**src/rtl/cpu_pkg.sv**
```systemverilog
// cpu_pkg: shared definitions for the flow-control slice.
//   WORD_W       program counter / operand width
//   op_e         flow opcodes as presented on the op port
//   SR_Z/S/C     bit positions inside the 3-bit status register
//   state_e      flow_ctrl FSM states
//   pc_inc       PC increment, wraps naturally at the word width
package cpu_pkg;

  localparam int WORD_W = 20;
  localparam int SR_W   = 3;

  localparam int SR_Z = 0;
  localparam int SR_S = 1;
  localparam int SR_C = 2;

  typedef logic [WORD_W-1:0] word_t;

  typedef enum logic [2:0] {
    OP_TRAP  = 3'd0,
    OP_NOP   = 3'd1,
    OP_JMP   = 3'd2,
    OP_JZ    = 3'd3,
    OP_JS    = 3'd4,
    OP_JZS   = 3'd5,
    OP_LDSR  = 3'd6,
    OP_XORSR = 3'd7
  } op_e;

  typedef enum logic [1:0] {
    ST_IDLE = 2'd0,
    ST_EXEC = 2'd1,
    ST_TRAP = 2'd2
  } state_e;

  function automatic word_t pc_inc(input word_t pc);
    return pc + word_t'(1);
  endfunction

endpackage

```
**src/rtl/status_reg.sv**
```systemverilog
// status_reg: 3-bit {C,S,Z} status register.
//   clk, rst_n         clock, asynchronous active-low reset (clears status)
//   flag_valid         load ALU flags {carry,sign,zero} this cycle
//   flag_zero/sign/carry ALU flags
//   sr_wr              an LDSR/XORSR is retiring; overrides the flag load
//   sr_xor             1: status ^= sr_val, 0: status = sr_val
//   sr_val             value from the instruction operand
//   status             current register contents
module status_reg
  import cpu_pkg::*;
(
  input  logic            clk,
  input  logic            rst_n,
  input  logic            flag_valid,
  input  logic            flag_zero,
  input  logic            flag_sign,
  input  logic            flag_carry,
  input  logic            sr_wr,
  input  logic            sr_xor,
  input  logic [SR_W-1:0] sr_val,
  output logic [SR_W-1:0] status
);

  logic [SR_W-1:0] status_q;
  logic [SR_W-1:0] status_d;
  logic [SR_W-1:0] flags_w;

  always_comb begin
    flags_w       = '0;
    flags_w[SR_Z] = flag_zero;
    flags_w[SR_S] = flag_sign;
    flags_w[SR_C] = flag_carry;
  end

  // An explicit status write from the instruction stream beats a
  // simultaneous ALU flag update.
  always_comb begin
    status_d = status_q;
    if (sr_wr) begin
      status_d = sr_xor ? (status_q ^ sr_val) : sr_val;
    end else if (flag_valid) begin
      status_d = flags_w;
    end
  end

  always_ff @(posedge clk or negedge rst_n) begin
    if (!rst_n) begin
      status_q <= '0;
    end else begin
      status_q <= status_d;
    end
  end

  assign status = status_q;

endmodule

```
**src/rtl/flow_ctrl.sv**
```systemverilog
// flow_ctrl: program-flow sequencer (jumps, traps, status writes).
//   clk, rst_n      clock, asynchronous active-low reset
//   op_valid/ready  operation handshake; ready only in IDLE
//   op, operand     opcode and jump target / status value
//   flag_valid, flag_zero/sign/carry  ALU flag update
//   trap_clr        leaves the TRAP state
//   pc, status, epc architectural state
//   done, taken     one-cycle retire pulse and redirect indication
//   trapped         high while in TRAP
// An accepted op spends one cycle in EXEC and retires on the next edge,
// giving one op every two cycles.
module flow_ctrl
  import cpu_pkg::*;
#(
  parameter logic [WORD_W-1:0] RESET_PC    = 20'h00000,
  parameter logic [WORD_W-1:0] TRAP_VECTOR = 20'h00010
) (
  input  logic              clk,
  input  logic              rst_n,
  input  logic              op_valid,
  output logic              op_ready,
  input  logic [2:0]        op,
  input  logic [WORD_W-1:0] operand,
  input  logic              flag_valid,
  input  logic              flag_zero,
  input  logic              flag_sign,
  input  logic              flag_carry,
  input  logic              trap_clr,
  output logic [WORD_W-1:0] pc,
  output logic [SR_W-1:0]   status,
  output logic              done,
  output logic              taken,
  output logic              trapped,
  output logic [WORD_W-1:0] epc
);

  state_e state_q, state_d;
  word_t  pc_q, pc_d;
  word_t  epc_q, epc_d;
  logic   done_q, done_d;
  logic   taken_q, taken_d;

  op_e    op_q;
  word_t  operand_q;

  logic   accept;
  logic   branch;
  logic   sr_wr;

  assign accept = op_valid && (state_q == ST_IDLE);

  // Instruction latch: data only, qualified by the handshake, so operand
  // changes after acceptance cannot affect the retiring op.
  always_ff @(posedge clk) begin
    if (accept) begin
      op_q      <= op_e'(op);
      operand_q <= operand;
    end
  end

  // Branch decisions read the registered status, which already contains
  // any flag update that landed on the accept edge.
  always_comb begin
    branch = 1'b0;
    case (op_q)
      OP_JMP:  branch = 1'b1;
      OP_JZ:   branch = status[SR_Z];
      OP_JS:   branch = status[SR_S];
      OP_JZS:  branch = status[SR_Z] | status[SR_S];
      default: branch = 1'b0;
    endcase
  end

  always_comb begin
    state_d = state_q;
    pc_d    = pc_q;
    epc_d   = epc_q;
    done_d  = 1'b0;
    taken_d = 1'b0;
    case (state_q)
      ST_IDLE: begin
        if (op_valid) state_d = ST_EXEC;
      end
      ST_EXEC: begin
        done_d  = 1'b1;
        state_d = ST_IDLE;
        if (op_q == OP_TRAP) begin
          epc_d   = pc_inc(pc_q);
          pc_d    = TRAP_VECTOR;
          taken_d = 1'b1;
          state_d = ST_TRAP;
        end else if (branch) begin
          pc_d    = operand_q;
          taken_d = 1'b1;
        end else begin
          pc_d    = pc_inc(pc_q);
        end
      end
      ST_TRAP: begin
        if (trap_clr) state_d = ST_IDLE;
      end
      default: state_d = ST_IDLE;
    endcase
  end

  always_ff @(posedge clk or negedge rst_n) begin
    if (!rst_n) begin
      state_q <= ST_IDLE;
      pc_q    <= RESET_PC;
      epc_q   <= '0;
      done_q  <= 1'b0;
      taken_q <= 1'b0;
    end else begin
      state_q <= state_d;
      pc_q    <= pc_d;
      epc_q   <= epc_d;
      done_q  <= done_d;
      taken_q <= taken_d;
    end
  end

  assign sr_wr = (state_q == ST_EXEC) && ((op_q == OP_LDSR) || (op_q == OP_XORSR));

  status_reg u_status_reg (
    .clk        (clk),
    .rst_n      (rst_n),
    .flag_valid (flag_valid),
    .flag_zero  (flag_zero),
    .flag_sign  (flag_sign),
    .flag_carry (flag_carry),
    .sr_wr      (sr_wr),
    .sr_xor     (op_q == OP_XORSR),
    .sr_val     (operand_q[SR_W-1:0]),
    .status     (status)
  );

  assign op_ready = (state_q == ST_IDLE);
  assign trapped  = (state_q == ST_TRAP);
  assign pc       = pc_q;
  assign epc      = epc_q;
  assign done     = done_q;
  assign taken    = taken_q;

endmodule

```
**config.mk**
```make
export PLATFORM = asap7
export DESIGN_NAME = flow_ctrl
export DESIGN_NICKNAME = d
export VERILOG_FILES = /design/src/rtl/cpu_pkg.sv /design/src/rtl/status_reg.sv /design/src/rtl/flow_ctrl.sv
export SDC_FILE = /design/constraint.sdc
export NUM_CORES = 1
export LEC_CHECK = 0
export ABC_AREA = 1
export BUFFER_PORTS_ARGS = -buffer_cell BUFx2_ASAP7_75t_R
export CAP_MARGIN = 10
export CORE_MARGIN = 1
export CORE_UTILIZATION = 45
export CORNER = TC
export DETAILED_ROUTE_END_ITERATION = 16
export PLACE_DENSITY = 0.76
export SYNTH_ARGS = -nofsm -noshare
export SYNTH_HDL_FRONTEND = slang
export SYNTH_SLANG_ARGS = --single-unit
```
**constraint.sdc**
```tcl
# times in ps, capacitances in fF
create_clock -name clk -period 240 [get_ports clk]
set_input_delay 0 -clock clk [delete_from_list [all_inputs] [get_ports clk]]
set_output_delay 0 -clock clk [all_outputs]
set_load 1 [all_outputs]
```
==> results.cfg, run 1 <==
[run_status]
run_status = completed

[finish]
nets = 697
layout.cell_area.non_filler_um2 = 78.4
synthToLayoutAreaGrowth_pct = 39.0
diodes = 0
drive_above_1_share = 0.410

[detailed_routing]
drt_first_pass_iters = 3
antenna_left = 0
detail_route.wirelength.m2_um = 422
viasPerCell = 5.76
dr.first_iter.drc_count = 85
routed-wl-m3_um = 547
postRouteWirelength_um = 1110
drc = 0
dr.max_layer_used = M5
detailroute.via_count = 4341
routedWlPerCell_um = 1.48
routed-wl-m4_um = 96

[die]
initial_utilization = 0.458
fp.dieArea_um2 = 174
placementRows = 41
die_x_um = 13.2
floorplan.core_area_um2 = 123
die_y_um = 13.2
top_level_ports = 78

[synthesis]
mapped_area_um2 = 56.4
syn-instance-count = 415
synth-seq-cells = 70
seq_area_frac_synth = 0.435
synth_flop_cell = DFFASRHQNx1
avgSynthCellArea_um2 = 0.136
yosysWarningCount = 1
postSynth.asyncResetShare = 0.671
count_of_cell_types_in_the_netlist = 31

[sta]
final.setup_skew_ps = 4.58
unrepaired_setup_endpoints_after_global_routing = true
fmax_mhz = 4170
fin_worst_hold_slack_ps = 3.22
setup_viol_count_final = 0
relative_slew_slack = 0.357
final-max-slew-violation-count = 0
hold_fails_final_rpt = 0
period_minus_slack_ps = 240
fin_crit_sh = 0.999
timing.setup.tns_ps = 0
worst-slew-pin-transition_ps = 206

[worst_setup_path]
timing.reg2reg.worst_path_depth = 7
worst-endpoint-arrival_ps = 284
critical_path_class = flip-flop to flip-flop
critical_path.endpoint_type = flip-flop
worst_setup_path_start_kind = flip-flop
worst_r2r_startpoint = pc[3]
timing.critical_path.required_ps = 284
timing.reg2reg.setup_slack_ps = 0.3
worst_r2r_endpoint = pc[16]
crit_path_max_fanout = 5

[cts]
cts-htree-levels = 3
cts_max_path_buffers = 2
tritoncts.num_buffers = 9
cts_tree = built
clkLatencyLatePin_ps = 63
path_clk_slew_ps = 24
cts.root.buffer_cell = BUFx4
cts_sinks = 70

[place]
gp_congestion = 0.558
place.port_buffers = 77
dp_hpwl_um = 843
dpl-instance-area_um2 = 68.5

[hold_path]
timing.hold.worst_path_depth = 4
hp-start = op_valid
hold_end = state_q[0]
min-delay-path-class = input pin to flip-flop

[global_routing]
grt_pass1_vias = 4237
grt_first_pass_wirelength_um = 1870
grt_use_total = 0.0813
grt_overflow = 0
grt_start_max_net_pins = 48

[pwr]
power_per_cell_area_nw_per_um2 = 27700
vdd_drop_max_v = 0.0127
report.power.total_mw = 2.17
leakage_dissipation_nw = 59.1

[run]
cap_violations = 0
-- worst max-delay path by stage --
| stage | end | startpoint |
|---|---|---|
| floorplan | pc[9] | pc[0] |
| global placement | epc[16] | pc[3] |
| detailed placement | epc[16] | pc[3] |
| CTS | pc[16] | pc[7] |
| global route | pc[16] | pc[0] |
| finish | pc[16] | pc[3] |
-- critical path, stage by stage (launching register included) --
cell and delay, ps:
DFFASRHQNx1 72, NOR2x1 24, NAND2x2 24, NOR2x2 23, NAND2x2 23, OR2x2 28, AOI21x1 12, OAI21x1 13
-- area by class of cell --
| type | instances | area, µm² |
|---|---|---|
| clock buffers | 15 | 2.43 |
| clock inverters | 1 | 0.102 |
| fillers | 640 | 44.7 |
| inverters | 61 | 2.86 |
| multi-input cells | 265 | 27.3 |
| flip-flops and latches | 70 | 24.5 |
| well taps | 82 | 2.39 |
| tie cells | 47 | 2.06 |
| repair buffers | 212 | 16.7 |
-- per-layer routing --
metal / GRT usage / up-vias
M1: - / 1772
M2: 0.176 / 2278
M3: 0.165 / 239
M4: 0.0244 / 52
M5: 0.0335 / 0
M6: 0 / 0
M7: 0 / -
-- where the power goes --
part	total [mW]	leakage (nW)	switching (mW)	internal, mW
Sequential	0.703	13.1	0.125	0.578
Clock	0.330	3.52	0.128	0.202
Combinational	1.14	42.5	0.591	0.549
Total	2.17	59.1	0.843	1.33
-- cell usage in the layout (no fill, tap or decap), drive strengths merged, types with 7 or more instances in the layout --
cell,synthesis,layout
DFFASRHQN,47,47
NOR2,71,71
XOR2,11,11
DFFHQN,23,23
AND3,7,7
NAND2,27,27
AOI21,25,25
BUF,18,227
OAI21,29,29
TIEHI,1,47
INV,61,62
AO21,70,70
AND2,10,10
-- logic make-up after synthesis --
logic type                Yosys count  share of synthesized area
DFF                                70                      0.435
AOI/OAI and AO/OA                 130                      0.236
other                               1                   0.000776
and+or+nand+nor                   124                      0.210
buffers and inverters              79                     0.0876
xor gates and xnor gates           11                     0.0315
-- through the flow --
stage               setup slack (ps)   util  cells
global route                   -7.74  0.637    753
global placement               0.915  0.556    644
finish                         0.267  0.637    753
floorplan                      -7.12      -    461
detailed placement             -5.79  0.556    644
CTS                           -0.367  0.632    751
-- Yosys cell counts (6+ instances only) --
cell type	instances	area, µm²
AO21x1	68	5.95
NOR2x1	67	5.86
INVx1	56	2.45
DFFASRHQNx1	47	17.8
OAI21x1	29	3.38
AOI21x1	25	2.92
DFFHQNx1	23	6.71
NAND2x1	23	2.01
XOR2x2	10	1.60
AND2x2	9	0.787
BUFx2	7	0.510
AND3x1	6	0.525
-- what timing repair did --
item / 4_1_cts / 5_1_grt
hold buffers: 88 / 0
setup buffers: 3 / 2
endpoints found under the hold margin: 75 / 0
setup endpoints to repair: 13 / 27
resized for setup: 0 / 11
pin swaps: 7 / 6
Note: power is estimated with default switching activity, not from simulation.
==> run 2, diff against run 1 <==
GPL_TIMING_DRIVEN = 0   (was unset)
==> run 2 against run 1 <==
Net effect: sequential cell count is the same; register-to-register slack got worse by 6 ps; the run now ends with setup timing unresolved; critical endpoint is now pc[9]; via count increased by 2.3%; wire length increased by 7.7%; non-clock buffer count grew 1.
==> results.cfg, run 2 (synthesized netlist as in run 1, its figures left out) <==
[run_status]
run_status = finished with violations
violations = setup timing

[die]
initial_utilization = 0.458
fp.dieArea_um2 = 174
placementRows = 41
die_x_um = 13.2
die_y_um = 13.2
floorplan.core_area_um2 = 123
top_level_ports = 78

[cts]
cts.root.buffer_cell = BUFx4
path_clk_slew_ps = 24
cts_max_path_buffers = 2
cts_tree = built
cts_sinks = 70
cts-htree-levels = 3
tritoncts.num_buffers = 9
clkLatencyLatePin_ps = 64

[pwr]
vdd_drop_max_v = 0.0126
power.share.switching = 0.392
seqPwrFrac = 0.315
clock_power_share = 0.127
leakage_dissipation_nw = 59.4
report.power.total_mw = 2.24
p_int_mw = 1.36
power_per_cell_area_nw_per_um2 = 28500
power_switching_uw = 880
combinational_share_of_power = 0.558

[sta]
final.setup_skew_ps = 4.80
fmax_mhz = 4070
setup_ws_ps = -5.82
timing.setup.tns_ps = -52.0
fin_crit_sh = 1.02
final-max-slew-violation-count = 0
relative_slew_slack = 0.348
setup_viol_count_final = 22
fin_worst_hold_slack_ps = 4.51
unrepaired_setup_endpoints_after_global_routing = true
hold_fails_final_rpt = 0
period_minus_slack_ps = 246
worst-slew-pin-transition_ps = 208

[detailed_routing]
viasPerCell = 5.89
drc = 0
routed-wl-m3_um = 604
antenna_left = 0
drt_first_pass_iters = 4
postRouteWirelength_um = 1200
routed-wl-m4_um = 104
dr.first_iter.drc_count = 83
detail_route.wirelength.m2_um = 437
detailroute.via_count = 4443
routedWlPerCell_um = 1.59

[global_routing]
gr-usage-m3 = 0.173
top_usage_layer = M2
grt_overflow = 0
grt_pass1_vias = 4237
grt_use_total = 0.0840
global_route.usage.m4 = 0.0210
grt_start_max_net_pins = 48
gr-usage-m2 = 0.181
grt_first_pass_wirelength_um = 1910

[worst_setup_path]
worst_r2r_endpoint = pc[9]
critPathCapture = pc[9]
timing.critical_path.required_ps = 284
worst_r2r_startpoint = pc[3]
worst_setup_path_start_kind = flip-flop
timing.reg2reg.worst_path_depth = 7
crit_path_max_fanout = 4
worst-endpoint-arrival_ps = 290
critical_path.endpoint_type = flip-flop
cp-startpoint = pc[3]
timing.reg2reg.setup_slack_ps = -6
critical_path_class = flip-flop to flip-flop

[finish]
drive_above_1_share = 0.412
diodes = 0
layout.cell_area.non_filler_um2 = 78.7
layout.cells.most_common = BUFx2
nets = 698
finalNonFillerCells = 754
synthToLayoutAreaGrowth_pct = 39.6
layout.cells.most_common_list = BUFx2 (169), AO21x1 (68), NOR2x1 (65)

[place]
dp_hpwl_um = 850
place.port_buffers = 77
gp_congestion = 0.571
placed_cells_incl_taps = 620
dpl-instance-area_um2 = 66.6

[run]
cap_violations = 0

[hold_path]
min-delay-path-class = input pin to async pin
## run 2: cell type report
cell class | count | area (µm²)
Tap cell | 82 | 2.39
Inverter | 61 | 2.89
Buffer | 18 | 2.20
Timing Repair Buffer | 195 | 15.1
Multi-Input combinational cell | 265 | 27.4
Sequential cell | 70 | 24.5
Clock inverter | 3 | 0.248
Tie cell | 47 | 2.06
Clock buffer | 13 | 1.87
Fill cell | 665 | 44.4
## run 2: critical path, stage by stage (launching register included)
cell,delay [ps]
DFFASRHQNx1,75
NOR2x1,27
NAND2x2,24
NOR2x2,20
NAND2x1,23
XOR2x1,30
NOR2x1,14
OAI21x1,12
## run 2: worst min path at each step
stage,start,end,cells after the start
floorplan,rst_n,done,0
global placement,operand[12],operand_q[12],2
detailed placement,operand[10],operand_q[10],2
CTS,operand[12],operand_q[12],5
global route,operand[10],operand_q[10],5
finish,rst_n,done,3
## run 2: layer usage
layer / up-vias / part of all wire
M1: 1773 / -
M2: 2361 / 0.37
M3: 253 / 0.51
M4: 56 / 0.087
M5: 0 / 0.041
M6: 0 / 0
M7: - / 0
## run 2: repair_timing
item / in CTS / in global routing
resized for setup: 3 / 19
hold buffers: 87 / 0
setup buffers: 21 / 7
cloned: 0 / 3
pin swaps: 4 / 12
endpoints found under the setup margin: 37 / 39
hold endpoints to repair: 74 / 0
## run 2: through the flow
step                setup WS [ps]   util
finish                      -5.82  0.639
floorplan                   -7.12      -
global route                -13.2  0.639
CTS                         -4.80  0.625
global placement            -23.1  0.541
detailed placement          -28.0  0.541
## run 2: power groups by stage
stage / clock network [mW] / logic (mW) / registers [mW]
after global placement: 0 / 1.02 / 0.736
final: 0.284 / 1.25 / 0.707
after CTS: 0.287 / 1.16 / 0.705
after detailed placement: 0 / 1.03 / 0.739
after global routing: 0.298 / 1.32 / 0.717
after floorplan: 0 / 0.833 / 0.720
==> run 3, diff against run 2 <==
CORE_UTILIZATION = 40   (was 45)
PLACE_DENSITY = 0.7   (was 0.76)
==> run 3 against run 2 <==
Net effect: register-to-register slack hardly changed; largest cell class unchanged; highest routed layer unchanged; cell area is 1.3% lower; total power is 5.7% lower; the flow still finishes with violations (setup timing); sequential share of layout area is 0.42 points higher; global-route usage is 0.56 points lower.
==> results.cfg, run 3 (synthesized netlist as in run 1, its figures left out) <==
[worst_setup_path]
critPathSlowestCell = DFFASRHQNx1
worst_setup_path_start_kind = flip-flop
worst-endpoint-arrival_ps = 288
critical_path.endpoint_type = flip-flop
critical_path_class = flip-flop to flip-flop
worstPathBufferInverterCount = 0
critical_path.top_delay_family = simple AND/OR/NAND/NOR gates
crit_path_max_fanout = 4
timing.critical_path.required_ps = 284
cpPeakStageDelay_ps = 71
critical_path.cell_chain = NOR2x2, NAND2x2, NOR2x2, NAND2x2, OR2x2, AOI21x1, OAI21x1

[sta]
final.setup_skew_ps = 4.39
worst-slew-pin-transition_ps = 217
fin_crit_sh = 1.02
relative_slew_slack = 0.321
period_minus_slack_ps = 245
final-max-slew-violation-count = 0
unrepaired_setup_endpoints_after_global_routing = true
fmax_mhz = 4090
hold_fails_final_rpt = 0
fin_worst_hold_slack_ps = 5.58
setup_viol_count_final = 10
setup_ws_ps = -4.70

[hold_path]
min-delay-path-class = input pin to flip-flop

[cts]
tritoncts.num_buffers = 9
path_clk_slew_ps = 23
cts_sinks = 70
clkLatencyLatePin_ps = 63
cts_max_path_buffers = 2
cts_tree = built
cts.root.buffer_cell = BUFx4
cts-htree-levels = 3

[die]
fp.dieArea_um2 = 192
placementRows = 43
die_x_um = 13.9
floorplan.core_area_um2 = 137
die_y_um = 13.9
initial_utilization = 0.411
top_level_ports = 78

[place]
dpl-instance-area_um2 = 66.7
placed_cells_incl_taps = 624
place.port_buffers = 77
gp_congestion = 0.554
dp_hpwl_um = 877

[finish]
synthToLayoutAreaGrowth_pct = 37.7
layout.cells.most_common_list = BUFx2 (172), AO21x1 (68), NOR2x1 (66)
layout.area.seq_um2 = 24.5
layout.cell_area.non_filler_um2 = 77.7
finalCoreUtilization = 0.566
num-fill-cells = 761
multiInputGateArea_um2 = 27.4
drive_above_1_share = 0.407
layout.cells.most_common = BUFx2
nets = 697
finalNonFillerCells = 756
diodes = 0

[global_routing]
grt_start_max_net_pins = 48
grt_pass1_vias = 4229
grt_use_total = 0.0784
grt_overflow = 0
grt_first_pass_wirelength_um = 1950

[pwr]
report.power.total_mw = 2.12
leakage_dissipation_nw = 57.6
vdd_drop_max_v = 0.00952
power_per_cell_area_nw_per_um2 = 27200

[detailed_routing]
postRouteWirelength_um = 1200
antenna_left = 0
drc = 0
dr.first_iter.drc_count = 93
routedWlPerCell_um = 1.59
viasPerCell = 5.74
drt_first_pass_iters = 3
detailroute.via_count = 4342

[run_status]
violations = setup timing
run_status = finished with violations

[run]
cap_violations = 0
run 3: cell types whose count changed in the layout (fill, tap and decap cells not counted), moves of 2 or more:
cell / delta
BUFx10: -2
BUFx3: +2
BUFx12f: -2
BUFx2: +3
run 3: per-stage QoR:
step | TNS [ps] | worst slack (ps)
final | -29.2 | -4.70
after global routing | -189 | -13.4
after CTS | -29.6 | -4.82
after detailed placement | -444 | -28.4
after global placement | -355 | -24.0
after floorplan | -19.6 | -7.12
run 3: final cells by class:
type / instances / area share
flip-flops and latches: 70 / 0.316
well taps: 86 / 0.0323
multi-input cells: 265 / 0.352
inverters: 61 / 0.0370
tie cells: 47 / 0.0265
clock buffers: 14 / 0.0184
repair buffers: 194 / 0.189
clock inverters: 1 / 0.000938
plain buffers: 18 / 0.0280
run 3: repair_timing:
item                       in CTS  in global routing
setup endpoints to repair      37                 32
resized for setup               5                  5
hold endpoints to repair       74                  0
pin swaps                      11                  7
setup buffers                  22                  8
hold buffers                   87                  0
run 3: tightest hold or removal path, delay by kind of cell:
family	cells	cell delay, ps
simple gates	1	10
buf+inv	4	65
compound gates	1	10
run 3: report_power, final:
| part | internal [mW] | switching (mW) | leakage, nW |
|---|---|---|---|
| clock network | 0.103 | 0.115 | 1.73 |
| registers | 0.579 | 0.128 | 13.1 |
| logic | 0.584 | 0.607 | 42.8 |
run 3: final timing paths:
path / cells after the start / endpoint / slack (ps) / from
min in group asynchronous: 3 / pc[17] / 8 / rst_n
min: 6 / u_status_reg.status[0] / 6 / flag_valid
max reg2reg: 7 / pc[16] / -5 / pc[0]
max in group asynchronous: 3 / pc[2] / 186 / rst_n
max: 7 / pc[16] / -5 / pc[0]
min reg2reg: 2 / pc[8] / 66 / operand_q[8]
run 3: routing by layer:
| metal | vias to the layer above | routed length [µm] | track usage |
|---|---|---|---|
| M7 | - | 0 | 0 |
| M1 | 1769 | - | - |
| M6 | 0 | 0 | 0 |
| M3 | 196 | 588 | 0.161 |
| M2 | 2327 | 472 | 0.171 |
| M4 | 50 | 83 | 0.0178 |
| M5 | 0 | 55 | 0.0345 |
